$ cat config.mk
export PLATFORM = asap7
export DESIGN_NAME = timer_regs
export DESIGN_NICKNAME = d
export VERILOG_FILES = /design/src/rtl/timer_regs.sv
export SDC_FILE = /design/constraint.sdc
export NUM_CORES = 1
export LEC_CHECK = 0
export BUFFER_PORTS_ARGS = -buffer_cell BUFx2_ASAP7_75t_R
export CELL_PAD_IN_SITES_DETAIL_PLACEMENT = 1
export CELL_PAD_IN_SITES_GLOBAL_PLACEMENT = 1
export CORE_AREA = 1 1 25.5 25.7
export CORNER = BC
export CTS_CLUSTER_DIAMETER = 8
export DETAILED_ROUTE_END_ITERATION = 10
export DIE_AREA = 0 0 26.5 26.7
export PLACE_DENSITY = 0.47
export SLEW_MARGIN = 20
export SYNTH_ARGS = -nofsm -noshare
export SYNTH_HDL_FRONTEND = slang
export SYNTH_SLANG_ARGS = --single-unit
$ cat constraint.sdc
# times in ps, capacitances in fF
create_clock -name clk -period 350 [get_ports clk]
set_input_delay 17.5 -clock clk [delete_from_list [all_inputs] [get_ports clk]]
set_output_delay 17.5 -clock clk [all_outputs]
set_load 1 [all_outputs]
$ cat src/rtl/timer_regs.sv
// timer_regs: register bank and 64-bit counting engine of the timer IP.
// Sits behind the APB slave decode; consumes wr_en/rd_en strobes, holds
// control/counter/compare/interrupt state, returns prdata and drives tim_int.
module timer_regs #(
  parameter int          ADDR_W  = 12,
  parameter logic [63:0] CMP_RST = 64'hFFFF_FFFF_FFFF_FFFF
) (
  input  logic              clk,
  input  logic              rst,
  input  logic              wr_en,
  input  logic              rd_en,
  input  logic [ADDR_W-1:0] paddr,
  input  logic [31:0]       pwdata,
  output logic [31:0]       prdata,
  output logic              tim_int
);

  // Word offsets (byte address >> 2)
  localparam logic [ADDR_W-3:0] OFS_TCR   = (ADDR_W-2)'(3'd0);
  localparam logic [ADDR_W-3:0] OFS_TDR0  = (ADDR_W-2)'(3'd1);
  localparam logic [ADDR_W-3:0] OFS_TDR1  = (ADDR_W-2)'(3'd2);
  localparam logic [ADDR_W-3:0] OFS_TCMP0 = (ADDR_W-2)'(3'd3);
  localparam logic [ADDR_W-3:0] OFS_TCMP1 = (ADDR_W-2)'(3'd4);
  localparam logic [ADDR_W-3:0] OFS_TIER  = (ADDR_W-2)'(3'd5);
  localparam logic [ADDR_W-3:0] OFS_TISR  = (ADDR_W-2)'(3'd6);

  logic        timer_en_q, timer_en_d;
  logic        div_en_q,   div_en_d;
  logic [3:0]  div_val_q,  div_val_d;
  logic [3:0]  div_cnt_q,  div_cnt_d;
  logic [63:0] cnt_q,      cnt_d;
  logic [63:0] cmp_q,      cmp_d;
  logic        int_en_q,   int_en_d;
  logic        int_st_q,   int_st_d;

  logic [ADDR_W-3:0] word_s;
  logic wr_tcr_s, wr_tdr0_s, wr_tdr1_s, wr_tcmp0_s, wr_tcmp1_s, wr_tier_s, wr_tisr_s;
  logic tick_s, match_s;
  logic unused_lsb_s;

  // Byte-lane bits are ignored; only whole words are addressed.
  assign word_s       = paddr[ADDR_W-1:2];
  assign unused_lsb_s = ^paddr[1:0];

  assign wr_tcr_s   = wr_en & (word_s == OFS_TCR);
  assign wr_tdr0_s  = wr_en & (word_s == OFS_TDR0);
  assign wr_tdr1_s  = wr_en & (word_s == OFS_TDR1);
  assign wr_tcmp0_s = wr_en & (word_s == OFS_TCMP0);
  assign wr_tcmp1_s = wr_en & (word_s == OFS_TCMP1);
  assign wr_tier_s  = wr_en & (word_s == OFS_TIER);
  assign wr_tisr_s  = wr_en & (word_s == OFS_TISR);

  // A count step happens every cycle, or only when the prescaler reaches div_val.
  assign tick_s  = timer_en_q & (~div_en_q | (div_cnt_q == div_val_q));
  assign match_s = (cnt_q == cmp_q);

  // Next-state logic for control, prescaler, counter, compare and interrupt state.
  always_comb begin
    timer_en_d = timer_en_q;
    div_en_d   = div_en_q;
    div_val_d  = div_val_q;
    div_cnt_d  = div_cnt_q;
    cnt_d      = cnt_q;
    cmp_d      = cmp_q;
    int_en_d   = int_en_q;
    int_st_d   = int_st_q;

    if (wr_tcr_s) begin
      timer_en_d = pwdata[0];
      div_en_d   = pwdata[1];
      div_val_d  = pwdata[11:8];
    end else begin
      timer_en_d = timer_en_q;
    end

    // Prescaler restarts whenever it is idle or its configuration is rewritten.
    if (~timer_en_q | ~div_en_q | wr_tcr_s) begin
      div_cnt_d = 4'd0;
    end else if (div_cnt_q == div_val_q) begin
      div_cnt_d = 4'd0;
    end else begin
      div_cnt_d = div_cnt_q + 4'd1;
    end

    // A software load of either half suppresses the count step for that cycle.
    if (wr_tdr0_s) begin
      cnt_d = {cnt_q[63:32], pwdata};
    end else if (wr_tdr1_s) begin
      cnt_d = {pwdata, cnt_q[31:0]};
    end else if (tick_s) begin
      cnt_d = cnt_q + 64'd1;
    end else begin
      cnt_d = cnt_q;
    end

    if (wr_tcmp0_s) begin
      cmp_d = {cmp_q[63:32], pwdata};
    end else if (wr_tcmp1_s) begin
      cmp_d = {pwdata, cmp_q[31:0]};
    end else begin
      cmp_d = cmp_q;
    end

    if (wr_tier_s) begin
      int_en_d = pwdata[0];
    end else begin
      int_en_d = int_en_q;
    end

    // Sticky status: a match beats a simultaneous write-1-to-clear.
    if (match_s) begin
      int_st_d = 1'b1;
    end else if (wr_tisr_s & pwdata[0]) begin
      int_st_d = 1'b0;
    end else begin
      int_st_d = int_st_q;
    end
  end

  // State registers with synchronous reset.
  always_ff @(posedge clk) begin
    if (rst) begin
      timer_en_q <= 1'b0;
      div_en_q   <= 1'b0;
      div_val_q  <= 4'd0;
      div_cnt_q  <= 4'd0;
      cnt_q      <= 64'd0;
      cmp_q      <= CMP_RST;
      int_en_q   <= 1'b0;
      int_st_q   <= 1'b0;
    end else begin
      timer_en_q <= timer_en_d;
      div_en_q   <= div_en_d;
      div_val_q  <= div_val_d;
      div_cnt_q  <= div_cnt_d;
      cnt_q      <= cnt_d;
      cmp_q      <= cmp_d;
      int_en_q   <= int_en_d;
      int_st_q   <= int_st_d;
    end
  end

  // Read mux: returns the addressed register during a read strobe, else zero.
  always_comb begin
    prdata = 32'd0;
    if (rd_en) begin
      case (word_s)
        OFS_TCR:   prdata = {20'd0, div_val_q, 6'd0, div_en_q, timer_en_q};
        OFS_TDR0:  prdata = cnt_q[31:0];
        OFS_TDR1:  prdata = cnt_q[63:32];
        OFS_TCMP0: prdata = cmp_q[31:0];
        OFS_TCMP1: prdata = cmp_q[63:32];
        OFS_TIER:  prdata = {31'd0, int_en_q};
        OFS_TISR:  prdata = {31'd0, int_st_q};
        default:   prdata = 32'd0;
      endcase
    end else begin
      prdata = 32'd0;
    end
  end

  assign tim_int = int_st_q & int_en_q;

endmodule
### Yosys cells after proc, flatten, opt, wreduce, memory -nomap -nowiden

Index checks and enable logic that the tools add are counted.

| word-level totals | value |
|---|---|
| flip-flop bits (word level) | 140 |
| word-level logic and storage cells | 54 |
| bits of input ports | 48 |
| output and inout bits | 33 |

| operators by class | value |
|---|---|
| reductions and logical operators | 8 |
| equality and inequality tests | 9 |
| muxes and demuxes | 8 |
| $add $sub $neg | 2 |
| bitwise operators | 17 |

Operators with widths:

| cell | number |
|---|---|
| $pmux W32 S7 | 1 |
| $mux W64 | 2 |
| $mux W32 | 3 |
| $add A64 B1 Y64 const B | 1 |
| $eq A64 B64 Y1 | 1 |
| $eq A10 B3 Y1 const B | 3 |
| $eq A10 B2 Y1 const B | 2 |
| $and A1 B1 Y1 | 10 |
| $eq A10 B1 Y1 const B | 1 |
| $logic_not A10 Y1 | 1 |
| $reduce_and A2 Y1 | 3 |
| $reduce_bool A2 Y1 | 3 |
| $add A4 B1 Y4 const B | 1 |
| $eq A4 B4 Y1 | 1 |
| $not A1 Y1 | 4 |
| $or A1 B1 Y1 | 3 |
| $reduce_or A3 Y1 | 1 |
| $mux W1 | 2 |
| $ne A2 B2 Y1 const B | 1 |

### Depth between registers and ports, before layout

Gate-level depths: netlist (run 1).

| logic depth | value |
|---|---|
| depth after elaboration | 6 |
| gate-level depth with buffers | 10 |
| depth with buffers taken out | 6 |

### Worst setup path before layout (run 1)

No wires, ideal clock.

| timing | value |
|---|---|
| kind | flip-flop to flip-flop |
| from | register cnt_q[2] |
| to | register cnt_q[41] |
| path buffers | 3 |
| cell stages (with the launch flop) | 10 |
| required time | 334.7 ps |
| setup time | 15.3 ps |
| data arrival time | 245.9 ps |
| setup slack | 88.9 ps |
| period minus slack after synthesis | 261.1 ps |
| cells stage by stage | DFFHQNx1 BUFx6f OR5x1 BUFx3 OR5x1 OR3x2 BUFx6f OR4x1 OAI21x1 AO32x2 |

| between the ends | value |
|---|---|
| word-level cells in the longest chain between the ends | 3 |

RTL lines:

| item | line | text |
|---|---|---|
| start: declaration | 31 | `logic [63:0] cnt_q, cnt_d;` |
| start signal: assignment | 136 | `cnt_q <= cnt_d;` |
| $add A64 B1 Y64 | 91 | `cnt_d = cnt_q + 64'd1;` |
| $mux W64 | 90 | `end else if (tick_s) begin` |
| $mux W64 | 88 | `end else if (wr_tdr1_s) begin` |

No other way between the ends. The select of a mux whose other input is x is not followed.
A chain may end at the register's enable or synchronous reset.

### Worst setup path in the final report (run 1)

| timing | value |
|---|---|
| from | register cnt_q[3] |
| to | register cnt_q[62] |

The elaborated chain is that of the path after synthesis.

==> impl_summary.log, run 1 <==
INFO  metric postSynth.topFlopCell = DFFHQNx1
INFO  metric drt-vias-per-instance = slightly below 9
INFO  metric die_y = 26.70 um
INFO  metric synth_seq_area_share = 0.2750
INFO  metric yosys.area_share.adder = 0
INFO  metric clkSinkCount = 140
INFO  metric finalNonFillerCells = 1495
INFO  metric slowest_delay = about 60 ps
INFO  metric ctsRootBufferMaster = BUFx8
INFO  metric p_switching = 0.3489 mW
INFO  metric synthSimpleGateAreaFrac = 0.2660
INFO  metric run_status = complete, no violations
INFO  metric synthesis.nets = 1270
INFO  metric placed_cell_area = 154.1 um^2
INFO  metric syn_area = 148.4 um^2
INFO  metric die_w = 26.50 um
INFO  metric rsz0062_at_grt = no
INFO  metric power_frac_seq = 0.384
INFO  metric synth.lib_cells_used.distinct = 36
INFO  metric timing.reg2reg.worst_path_depth = 6
INFO  metric cts_max_path_buffers = 2
INFO  metric cts_h_tree_depth = 4
INFO  metric hold-path-endpoint = cnt_q[29]$_SDFFE_PP0P_
INFO  metric critical_path.slowest_cell = OR3x1
INFO  metric synth_comb_area_leader = compound AO/OA/AOI/OAI gates
INFO  metric worst_slew_pin_slew = 187.5 ps
INFO  metric stdcell_area = 166.5 um^2
INFO  metric setup_tns = 0 ps
INFO  metric maximum_number_of_pins_on_one_net_before_global_route_repair = 87
INFO  metric firstDrtPassIters = 5
INFO  metric power_density = 9471 nW/um^2
INFO  metric holdPathStages = 5
INFO  metric synth_area_per_cell = 0.1215 um^2
INFO  metric internal-power = ~1.2 mW
INFO  metric layout.filler_cells = around 3200
INFO  metric cts_tree = built
INFO  metric critical_path.startpoint_type = flop
INFO  metric numPortBuffers = slightly below 80
INFO  metric crit_path_frequent_cell = OR4x1
INFO  metric initial_core_utilization = 0.2470
INFO  metric share_clk_of_total_power = 0.565
INFO  metric antenna_cells = 0
INFO  metric dp_hpwl = 4260 um
INFO  metric report.final.setup_viol = 0
INFO  metric post-route-min-period = approximately 310 ps
INFO  metric area_growth_from_synthesis_to_layout = 12.16%
INFO  metric layout_commonest_cell = BUFx2
INFO  metric critical_path.max_fanout = 11
INFO  metric holdCritPathClass = in -> reg
INFO  metric postCtsHoldBufs = between 60 and 70
INFO  metric power.combinational.fraction = 0.051
INFO  metric timing.max_slew.rel_slack = 0.4139
INFO  metric type_of_element_capturing_the_critical_path = flop
INFO  metric synth_area_leaders = DFFHQNx1, OAI22x1, AO21x1
INFO  metric cts.clk_slew.worst_paths = 10 ps
INFO  metric drcViolationCount = 0
INFO  metric grt_pass1_vias = 11561
INFO  metric synth_top_area_share = 0.2750
INFO  metric asyncSetResetFlopFracSynth = 0
INFO  metric postSynthRegisterBits = 140
INFO  metric setup.reg_to_reg.worst_slack = 41 ps
INFO  metric detailroute.via_count = 12944
INFO  metric clk_latency = roughly 63 ps
INFO  metric floorplan.rows = 91
INFO  metric finish.utilization = 0.2770
INFO  metric drive_gt1_frac = 0.3397
INFO  metric m2_length = 2486 um
INFO  metric post_drt_wl_per_cell = 3.897 um
INFO  metric layout_common_cells = BUFx2, DFFHQNx1, AO21x1
INFO  metric ys_warn_count = 1
INFO  metric switching_share = 0.2213
INFO  metric max-vdd-ir-drop = 3286 uV
INFO  metric worstHoldStart = pwdata[29]
INFO  metric final_nets = 1349
INFO  metric critical_path_start_end_classification = reg -> reg
INFO  metric global_route_wire_length_before_repair = roughly 8100 um
INFO  metric fmaxAchievable = approximately 3.2 GHz
INFO  metric final.hold.worst_slack = 1.616 ps
INFO  metric max_cap_violations = 0
INFO  metric timing.final.crit_share = 0.8841
INFO  metric reg_to_reg_critical_path_endpoint = cnt_q[62]$_SDFFE_PP0P_
INFO  metric cts_post_setup_buffers_inserted = 0
INFO  metric core_region_area = 601.0 um^2
INFO  metric drt-total-wl = 5826 um
INFO  metric timing.final.max_slew_violations = 0
INFO  metric floorplan.die_area = 707.6 um^2
INFO  metric hold_viol = 0
INFO  metric gp_routability_congestion = 0.6037
INFO  metric antenna_violating_nets_post_route = 0
INFO  metric power_leakage = 114.1 nW
INFO  metric wl_m4 = 334 um
INFO  metric cts_made_buffers = 17
INFO  metric m3WireLength = 2898 um
INFO  metric global_route.usage.total = 0.09878
INFO  metric grt_remaining_overflow = 0
INFO  metric complex_gate_fraction_of_the_synthesized_area = 0.3105
INFO  metric floorplan.io_pins = 81
INFO  metric postSynthCellCount = around 1200
INFO  metric yosys.area.top_type = DFFHQNx1
INFO  metric cts.repair.resized = 0
INFO  metric critical_path_required = 397 ps
INFO  metric worst_ep_arrival_time = 356 ps
INFO  metric dr.first_iter.drc_count = around 200
INFO  metric crit-reg2reg-launch = cnt_q[3]$_SDFFE_PP0P_
INFO  metric fin_worst_skew = 5.303 ps
INFO  metric number_of_placed_instances_with_taps_included = 1397
INFO  metric crit_chain = OR5x1 -> OR4x1 -> OR3x1 -> OR4x1 -> AO22x1 -> OAI22x1
INFO  metric synth_xor_area_frac = 0.06159
Yosys cell counts, types with 15 or more instances:
master / instances
AO32x1: 28
AND2x2: 25
OAI21x1: 19
OR5x1: 31
OR4x1: 57
DFFHQNx1: 140
BUFx2: 124
NAND2x1: 119
NOR2x1: 35
OA21x2: 48
AO21x1: 139
OAI22x1: 92
XOR2x2: 50
OR3x1: 82
OR2x2: 55
OA211x2: 26
INVx1: 59
AO22x1: 15
AOI21x1: 16
sequential cells by signal (all words and copies together), names as in the netlist:
register	cells
cmp_q	64
cnt_q	64
div_cnt_q	4
div_en_q	1
div_val_q	4
int_en_q	1
int_st_q	1
timer_en_q	1
kinds of logic (layout without fill, tap and decap cells):
kind of cell	after synthesis	count (layout)
AOI/OAI and AO/OA	403	403
xor gates and xnor gates	57	57
buffers and inverters	196	287
DFF	140	140
and+or+nand+nor	426	426
worst max-delay path by stage:
stage | start | endpoint | cells past startpoint
after floorplan | cnt_q[2]$_SDFFE_PP0P_ | cnt_q[41]$_SDFFE_PP0P_ | 9
after global placement | cnt_q[3]$_SDFFE_PP0P_ | cnt_q[61]$_SDFFE_PP0P_ | 6
after detailed placement | cnt_q[3]$_SDFFE_PP0P_ | cnt_q[61]$_SDFFE_PP0P_ | 6
after CTS | cnt_q[3]$_SDFFE_PP0P_ | cnt_q[62]$_SDFFE_PP0P_ | 6
after global routing | cnt_q[3]$_SDFFE_PP0P_ | cnt_q[62]$_SDFFE_PP0P_ | 6
final | cnt_q[3]$_SDFFE_PP0P_ | cnt_q[62]$_SDFFE_PP0P_ | 6
area by class of cell:
type                    instances  area [um^2]  share of cell area
multi-input cells             886        94.74              0.5691
inverters                      59        2.581             0.01550
clock inverters                 2       0.1458           0.0008757
flip-flops and latches        140        40.82              0.2452
repair buffers                197        15.53             0.09327
well taps                     182        5.307             0.03188
clock buffers                  29        7.363             0.04422
power by group through the flow:
stage	Clock, mW	Sequential (mW)	Combinational (mW)
2_1_floorplan	0	0.623	0.0349
3_3_place_gp	0	0.623	0.0647
3_5_place_dp	0	0.623	0.0646
4_1_cts	0.903	0.605	0.0813
5_1_grt	0.923	0.604	0.0846
6_report	0.891	0.605	0.0808
routing by layer:
metal  up-vias  track usage  share of wire
M7           -            0              0
M6           0            0              0
M5           0      0.01846          0.018
M4          95      0.02438          0.057
M3         636       0.2055           0.50
M2        7628       0.2292           0.43
M1        4585            -              -
critical path, delay by kind of cell (launching register included):
kind | cells | cell delay [ps]
AOI/OAI and AO/OA | 2 | 34
DFF | 1 | 47
and+or+nand+nor | 4 | 205
through the flow:
step | worst slack (ps) | total power, mW
2_1_floorplan | 88.85 | 0.6579
3_3_place_gp | 50.80 | 0.6878
3_5_place_dp | 49.45 | 0.6878
4_1_cts | 44.18 | 1.589
5_1_grt | 35.43 | 1.612
6_report | 40.56 | 1.577
No activity file was read; power rests on OpenSTA's default activity.
==> inputs of run 2 (changes only) <==
--- a/config.mk
+++ b/config.mk
@@ -8,12 +8,13 @@
 export BUFFER_PORTS_ARGS = -buffer_cell BUFx2_ASAP7_75t_R
 export CELL_PAD_IN_SITES_DETAIL_PLACEMENT = 1
 export CELL_PAD_IN_SITES_GLOBAL_PLACEMENT = 1
-export CORE_AREA = 1 1 25.5 25.7
+export CORE_AREA = 1 1 18.6 18.8
 export CORNER = BC
 export CTS_CLUSTER_DIAMETER = 8
 export DETAILED_ROUTE_END_ITERATION = 10
-export DIE_AREA = 0 0 26.5 26.7
-export PLACE_DENSITY = 0.47
+export DIE_AREA = 0 0 19.6 19.8
+export PLACE_DENSITY = 0.8
+export REMOVE_ABC_BUFFERS = 1
 export SLEW_MARGIN = 20
 export SYNTH_ARGS = -nofsm -noshare
 export SYNTH_HDL_FRONTEND = slang
==> run 2 against run 1 <==
Die area fell by 45%. First-iteration DRC count is 100% higher. Setup slack improved by 10 ps. Clock power fell by 15%. Critical path depth is the same.
==> impl_summary.log, run 2 (synthesized netlist as in run 1, its figures left out) <==
INFO  metric run_status = complete, no violations (unchanged)
INFO  metric cts.clk_slew.worst_paths = 12 ps (was 10 ps)
INFO  metric holdCritPathClass = in -> reg (unchanged)
INFO  metric cts_h_tree_depth = 4 (unchanged)
INFO  metric ctsRootBufferMaster = BUFx4 (was BUFx8)
INFO  metric floorplan.rows = 65 (was 91)
INFO  metric critical_path_start_end_classification = reg -> reg (unchanged)
INFO  metric slowest_delay = 58 ps (about the same)
INFO  metric clkSinkCount = 140 (unchanged)
INFO  metric clk_latency = 65 ps (was 63 ps)
INFO  metric maximum_number_of_pins_on_one_net_before_global_route_repair = 87 (unchanged)
INFO  metric cts_tree = built (unchanged)
INFO  metric report.final.setup_viol = 0 (unchanged)
INFO  metric max_cap_violations = 0 (unchanged)
INFO  metric timing.max_slew.rel_slack = 0.4844 (was 0.4139)
INFO  metric timing.final.crit_share = 0.8556 (was 0.8841)
INFO  metric finish.utilization = 0.5307 (was 0.2770)
INFO  metric cts_post_setup_buffers_inserted = 0 (unchanged)
INFO  metric m3WireLength = 2345 um (was 2898 um)
INFO  metric worst_slew_pin_slew = 165.0 ps (was 187.5 ps)
INFO  metric layout_commonest_cell = BUFx2 (unchanged)
INFO  metric floorplan.io_pins = 81 (unchanged)
INFO  metric critical_path.slowest_cell = OR5x1 (was OR3x1)
INFO  metric drcViolationCount = 0 (unchanged)
INFO  metric cts_made_buffers = 17 (unchanged)
INFO  metric crit_chain = OR5x1 -> OR5x1 -> OR3x1 -> OR3x1 -> AO22x1 -> OAI22x1 (was OR5x1 -> OR4x1 -> OR3x1 -> OR4x1 -> AO22x1 -> OAI22x1)
INFO  metric critical_path.startpoint_type = flop (unchanged)
INFO  metric crit_family = simple AND/OR/NAND/NOR gates (unchanged)
INFO  metric global_route.usage.total = 0.1457 (was 0.09878)
INFO  metric fin_worst_skew = 5.068 ps (was 5.303 ps)
INFO  metric power_density = 8808 nW/um^2 (was 9471 nW/um^2)
INFO  metric post_drt_wl_per_cell = 3.283 um (was 3.897 um)
INFO  metric floorplan.die_area = 388.1 um^2 (was 707.6 um^2)
INFO  metric drt-vias-per-instance = 9.032 (was 8.658)
INFO  metric setup_tns = 0 ps (unchanged)
INFO  metric power_leakage = 110.7 nW (was 114.1 nW)
INFO  metric final_nets = 1350 (was 1349)
INFO  metric m2_length = 1715 um (was 2486 um)
INFO  metric firstDrtPassIters = 4 (was 5)
INFO  metric gp_routability_congestion = 0.6542 (was 0.6037)
INFO  metric global_route_wire_length_before_repair = 6903 um (was 8060 um)
INFO  metric grt_pass1_vias = 11644 (was 11561)
INFO  metric antenna_violating_nets_post_route = 0 (unchanged)
INFO  metric worstHoldStart = rst (was pwdata[29])
INFO  metric rsz0062_at_grt = no (unchanged)
INFO  metric hold_viol = 0 (unchanged)
INFO  metric die_y = 19.80 um (was 26.70 um)
INFO  metric dp_hpwl = 3268 um (was 4260 um)
INFO  metric antenna_cells = 0 (unchanged)
INFO  metric wl_m4 = 607 um (was 334 um)
INFO  metric crit_path_start = cnt_q[2]$_SDFFE_PP0P_ (was cnt_q[3]$_SDFFE_PP0P_)
INFO  metric core_region_area = 308.0 um^2 (was 601.0 um^2)
INFO  metric fmaxAchievable = 3.339 GHz (was 3.232 GHz)
INFO  metric grt_remaining_overflow = 0 (unchanged)
INFO  metric critPathBufInv = 0 (unchanged)
INFO  metric critical_path_required = 402 ps (was 397 ps)
INFO  metric dr.first_iter.drc_count = 412 (was 204)
INFO  metric final.hold.worst_slack = 0.7318 ps (was 1.616 ps)
INFO  metric timing.final.max_slew_violations = 0 (unchanged)
INFO  metric post-route-min-period = 299.5 ps (was 309.4 ps)
INFO  metric max-vdd-ir-drop = 3836 uV (was 3286 uV)
INFO  metric die_w = 19.60 um (was 26.50 um)
INFO  metric detailroute.via_count = 13051 (was 12944)
INFO  metric cts_max_path_buffers = 2 (unchanged)
INFO  metric top_regs = cmp_q (64), cnt_q (64) (unchanged)
INFO  metric area_growth_from_synthesis_to_layout = 10.12% (was 12.16%)
INFO  metric critical_path.max_fanout = 10 (was 11)
INFO  metric worst_ep_arrival_time = 352 ps (was 356 ps)
INFO  metric drt-total-wl = 4744 um (was 5826 um)
INFO  metric type_of_element_capturing_the_critical_path = flop (unchanged)
INFO  metric crit-reg2reg-launch = cnt_q[2]$_SDFFE_PP0P_ (was cnt_q[3]$_SDFFE_PP0P_)
INFO  metric drive_gt1_frac = 0.3407 (was 0.3397)
INFO  metric initial_core_utilization = 0.4819 (was 0.2470)
INFO  metric numPortBuffers = 78 (unchanged)
INFO  metric layout_common_cells = BUFx2, DFFHQNx1, AO21x1 (unchanged)
-- run 2: changes by cell type in the layout (fill, tap and decap cells not counted), moves of 2 or more --
cell	delta
BUFx10	+16
BUFx12	-3
BUFx16f	-16
BUFx2	+18
BUFx24	+3
BUFx3	-16
BUFx6f	-2
-- run 2: metrics by stage --
stage / std cells / setup WS [ps] / instance area [um^2] / power (mW)
4_1_cts: 1444 / 56.10 / 163.4 / 1.437
6_report: 1445 / 50.54 / 163.5 / 1.440
2_1_floorplan: 1085 / -20.84 / 138.1 / 0.6452
5_1_grt: 1445 / 45.17 / 163.5 / 1.457
3_3_place_gp: 1327 / 60.85 / 150.9 / 0.6824
3_5_place_dp: 1327 / 59.14 / 150.9 / 0.6827
-- run 2: cell type report --
class / count / area [um^2]
inverter: 59 / 2.581
clock inverter: 4 / 0.3353
timing repair buffer: 198 / 15.22
tap: 130 / 3.791
sequential: 140 / 40.82
multi-input combinational: 886 / 94.74
clock buffer: 28 / 5.963
fill: 2195 / 144.5
-- run 2: tightest hold or removal path: stages --
cell and delay, ps:
BUFx2 12, BUFx6f 27, AOI21x1 12
-- run 2: path summary, 6_finish.rpt --
kind	to	slack (ps)	cells after the start
max	cnt_q[55]$_SDFFE_PP0P_	51	6
min	cnt_q[13]$_SDFFE_PP0P_	0.7	3
max reg2reg	cnt_q[55]$_SDFFE_PP0P_	51	6
min reg2reg	cnt_q[62]$_SDFFE_PP0P_	48	1
-- run 2: where the power goes --
part / internal, mW / switching (mW) / leakage, nW
clock network: 0.482 / 0.273 / 5.94
registers: 0.603 / 0.000340 / 20.5
logic: 0.0339 / 0.0478 / 84.3
total: 1.12 / 0.321 / 111
-- run 2: repair_timing --
| action | 4_1_cts | 5_1_grt |
|---|---|---|
| endpoints found under the hold margin | 132 | 1 |
| resized for setup | 0 | 0 |
| hold buffers | 85 | 1 |
-- run 2: layer usage --
layer | share of wire | GRT usage | vias to the layer above
M1 | - | - | 4588
M2 | 0.36 | 0.3393 | 7312
M3 | 0.49 | 0.3060 | 1049
M4 | 0.13 | 0.03907 | 94
M5 | 0.015 | 0.01908 | 6
M6 | 0.00063 | 0 | 2
M7 | 0 | 0 | -
==> inputs of run 3 (changes only) <==
--- a/config.mk
+++ b/config.mk
@@ -14,7 +14,6 @@
 export DETAILED_ROUTE_END_ITERATION = 10
 export DIE_AREA = 0 0 19.6 19.8
 export PLACE_DENSITY = 0.8
-export REMOVE_ABC_BUFFERS = 1
 export SLEW_MARGIN = 20
 export SYNTH_ARGS = -nofsm -noshare
 export SYNTH_HDL_FRONTEND = slang
==> run 3 against run 2 <==
Worst hold slack improved by 1.3 ps. Sequential power about the same. Sequential cell count is the same. Fmax shrank 4.0%. Global-route usage is 0.36 points higher. Non-clock buffer count fell by 5. Critical path depth stayed put. Utilization decreased by 0.099 points. Wire length grew 2.0%. Setup slack worse by 13 ps. Count of clock-buffer cells in the layout did not move. Die area unchanged. Critical endpoint is now cnt_q[62]$_SDFFE_PP0P_.
==> impl_summary.log, run 3 (synthesized netlist as in run 1, its figures left out) <==
INFO  metric run_status = complete, no violations (unchanged)
INFO  metric final_nets = 1345 (was 1350)
INFO  metric wl_m4 = 684 um (was 607 um)
INFO  metric cts_post_setup_buffers_inserted = 0 (unchanged)
INFO  metric grtUsagem3 = 0.3125 (was 0.3060)
INFO  metric cts_tree = built (unchanged)
INFO  metric drive_gt1_frac = 0.3382 (was 0.3407)
INFO  metric fmaxAchievable = 3.205 GHz (was 3.339 GHz)
INFO  metric timing.final.crit_share = 0.8916 (was 0.8556)
INFO  metric layout.filler_cells = 2144 (was 2195)
INFO  metric die_y = 19.80 um (unchanged)
INFO  metric clkSinkCount = 140 (unchanged)
INFO  metric cts_max_path_buffers = 2 (unchanged)
INFO  metric critical_path_required = 399 ps (was 402 ps)
INFO  metric cts.repair.resized = 0 (unchanged)
INFO  metric crit-reg2reg-launch = cnt_q[4]$_SDFFE_PP0P_ (was cnt_q[2]$_SDFFE_PP0P_)
INFO  metric ctsRootBufferMaster = BUFx4 (unchanged)
INFO  metric type_of_element_capturing_the_critical_path = flop (unchanged)
INFO  metric top_regs = cmp_q (64), cnt_q (64) (unchanged)
INFO  metric max_cap_violations = 0 (unchanged)
INFO  metric dp_hpwl = 3388 um (was 3268 um)
INFO  metric m3WireLength = 2386 um (was 2345 um)
INFO  metric post_drt_wl_per_cell = 3.360 um (was 3.283 um)
INFO  metric drcViolationCount = 0 (unchanged)
INFO  metric setup_tns = 0 ps (unchanged)
INFO  metric postCtsHoldBufs = 81 (was 85)
INFO  metric number_of_placed_instances_with_taps_included = 1325 (was 1327)
INFO  metric worst_slew_pin_slew = 285.6 ps (was 165.0 ps)
INFO  metric clk_latency = 66 ps (was 65 ps)
INFO  metric worst_ep_arrival_time = 361 ps (was 352 ps)
INFO  metric critical_path_start_end_classification = reg -> reg (unchanged)
INFO  metric preCtsSetupSlack = 45.46 ps (was 59.14 ps)
INFO  metric die_w = 19.60 um (unchanged)
INFO  metric holdCritPathClass = in -> reg (unchanged)
INFO  metric post-route-min-period = 312.1 ps (was 299.5 ps)
INFO  metric drt-total-wl = 4839 um (was 4744 um)
INFO  metric cts_h_tree_depth = 4 (unchanged)
INFO  metric numPortBuffers = 78 (unchanged)
INFO  metric gp_routability_congestion = 0.6521 (was 0.6542)
INFO  metric timing.final.max_slew_violations = 0 (unchanged)
INFO  metric multiInputGateArea = 94.74 um^2 (unchanged)
INFO  metric cts_made_buffers = 17 (unchanged)
INFO  metric global_route_wire_length_before_repair = 6992 um (was 6903 um)
INFO  metric final.hold.worst_slack = 2.027 ps (was 0.7318 ps)
INFO  metric crit_path_start = cnt_q[4]$_SDFFE_PP0P_ (was cnt_q[2]$_SDFFE_PP0P_)
INFO  metric worstHoldStart = pwdata[10] (was rst)
INFO  metric cts.clk_slew.worst_paths = 13 ps (was 12 ps)
INFO  metric power_density = 8838 nW/um^2 (was 8808 nW/um^2)
INFO  metric slowest_delay = 57 ps (was 58 ps)
INFO  metric layout_common_cells = BUFx2, DFFHQNx1, AO21x1 (unchanged)
INFO  metric area_growth_from_synthesis_to_layout = 9.910% (was 10.12%)
INFO  metric finalWorstSetupSlack = 37.95 ps (was 50.54 ps)
INFO  metric power_leakage = 110.5 nW (was 110.7 nW)
INFO  metric critical_path.max_fanout = 11 (was 10)
INFO  metric crit_path_frequent_cell = OR4x1
INFO  metric hold-path-endpoint = cmp_q[42]$_SDFFE_PP1P_ (was cnt_q[13]$_SDFFE_PP0P_)
INFO  metric core_region_area = 308.0 um^2 (unchanged)
INFO  metric reg_to_reg_critical_path_endpoint = cnt_q[62]$_SDFFE_PP0P_ (was cnt_q[55]$_SDFFE_PP0P_)
INFO  metric seqCellArea = 40.82 um^2 (unchanged)
INFO  metric setup.reg_to_reg.worst_slack = 38 ps (was 51 ps)
INFO  metric grt_pass1_vias = 11520 (was 11644)
INFO  metric dr.first_iter.drc_count = 289 (was 412)
INFO  metric antenna_cells = 0 (unchanged)
INFO  metric floorplan.die_area = 388.1 um^2 (unchanged)
INFO  metric hold_viol = 0 (unchanged)
INFO  metric maximum_number_of_pins_on_one_net_before_global_route_repair = 87 (unchanged)
INFO  metric report.final.setup_viol = 0 (unchanged)
INFO  metric finish.utilization = 0.5297 (was 0.5307)
INFO  metric timing.max_slew.rel_slack = 0.1075 (was 0.4844)
INFO  metric floorplan.io_pins = 81 (unchanged)
INFO  metric rsz0062_at_grt = no (unchanged)
INFO  metric use_m2 = 0.3321 (was 0.3393)
INFO  metric initial_core_utilization = 0.4819 (unchanged)
INFO  metric antenna_violating_nets_post_route = 0 (unchanged)
INFO  metric grt.busiest_layer = M2 (unchanged)
INFO  metric floorplan.rows = 65 (unchanged)
INFO  metric m4_capacity_usage_during_global_routing = 0.04560 (was 0.03907)
INFO  metric timing.reg2reg.worst_path_depth = 6 (unchanged)
INFO  metric global_route.usage.total = 0.1494 (was 0.1457)
INFO  metric firstDrtPassIters = 4 (unchanged)
INFO  metric max-vdd-ir-drop = 3343 uV (was 3836 uV)
INFO  metric detailroute.via_count = 12994 (was 13051)
INFO  metric fin_worst_skew = 5.657 ps (was 5.068 ps)
INFO  metric m2_length = 1622 um (was 1715 um)
INFO  metric holdPathStages = 4 (was 3)
INFO  metric critical_path.startpoint_type = flop (unchanged)
INFO  metric critical_path.slowest_cell = OR3x1 (was OR5x1)
INFO  metric finalNonFillerCells = 1440 (was 1445)
INFO  metric crit_chain = OR5x1 -> OR4x1 -> OR3x1 -> OR4x1 -> AO22x1 -> OAI22x1 (was OR5x1 -> OR5x1 -> OR3x1 -> OR3x1 -> AO22x1 -> OAI22x1)
INFO  metric grt_remaining_overflow = 0 (unchanged)
INFO  metric layout_commonest_cell = BUFx2 (unchanged)
INFO  metric drt-vias-per-instance = 9.024 (was 9.032)
-- run 3: report_power, final --
part / internal (mW) / switching (mW)
clock network: 0.485 / 0.270
logic: 0.0335 / 0.0496
registers: 0.603 / 0.000332
-- run 3: how the worst max path moves through the flow --
stage                                         to  slack [ps]  cells after the start
after floorplan           cnt_q[41]$_SDFFE_PP0P_          89                      9
after global placement    cnt_q[59]$_SDFFE_PP0P_          49                      8
after detailed placement  cnt_q[59]$_SDFFE_PP0P_          45                      8
after CTS                 cnt_q[62]$_SDFFE_PP0P_          48                      6
after global routing      cnt_q[62]$_SDFFE_PP0P_          37                      6
final                     cnt_q[62]$_SDFFE_PP0P_          38                      6
-- run 3: worst max-delay path: cells and delay by family (launching register included) --
kind | cells | cell delay, ps
AO/OA/AOI/OAI | 2 | 33
flip-flops | 1 | 52
AND/OR/NAND/NOR | 4 | 202
-- run 3: stage by stage --
| stage | cell area (um^2) | total power [mW] |
|---|---|---|
| after floorplan | 148.4 | 0.6579 |
| after detailed placement | 150.8 | 0.6840 |
| after global placement | 150.8 | 0.6838 |
| after global routing | 163.2 | 1.462 |
| final | 163.2 | 1.442 |
| after CTS | 163.0 | 1.440 |
-- run 3: routing by layer --
| layer | vias to the layer above | share of wire |
|---|---|---|
| M1 | 4578 | - |
| M2 | 7118 | 0.34 |
| M3 | 1143 | 0.49 |
| M4 | 151 | 0.14 |
| M5 | 4 | 0.030 |
| M6 | 0 | 0.00021 |
| M7 | - | 0 |
-- run 3: area by class of cell --
| class | instances | share of cell area |
|---|---|---|
| Clock inverter | 4 | 0.001966 |
| Tap cell | 130 | 0.02324 |
| Inverter | 59 | 0.01582 |
| Multi-Input combinational cell | 886 | 0.5807 |
| Clock buffer | 28 | 0.03682 |
| Sequential cell | 140 | 0.2502 |
| Timing Repair Buffer | 193 | 0.09124 |
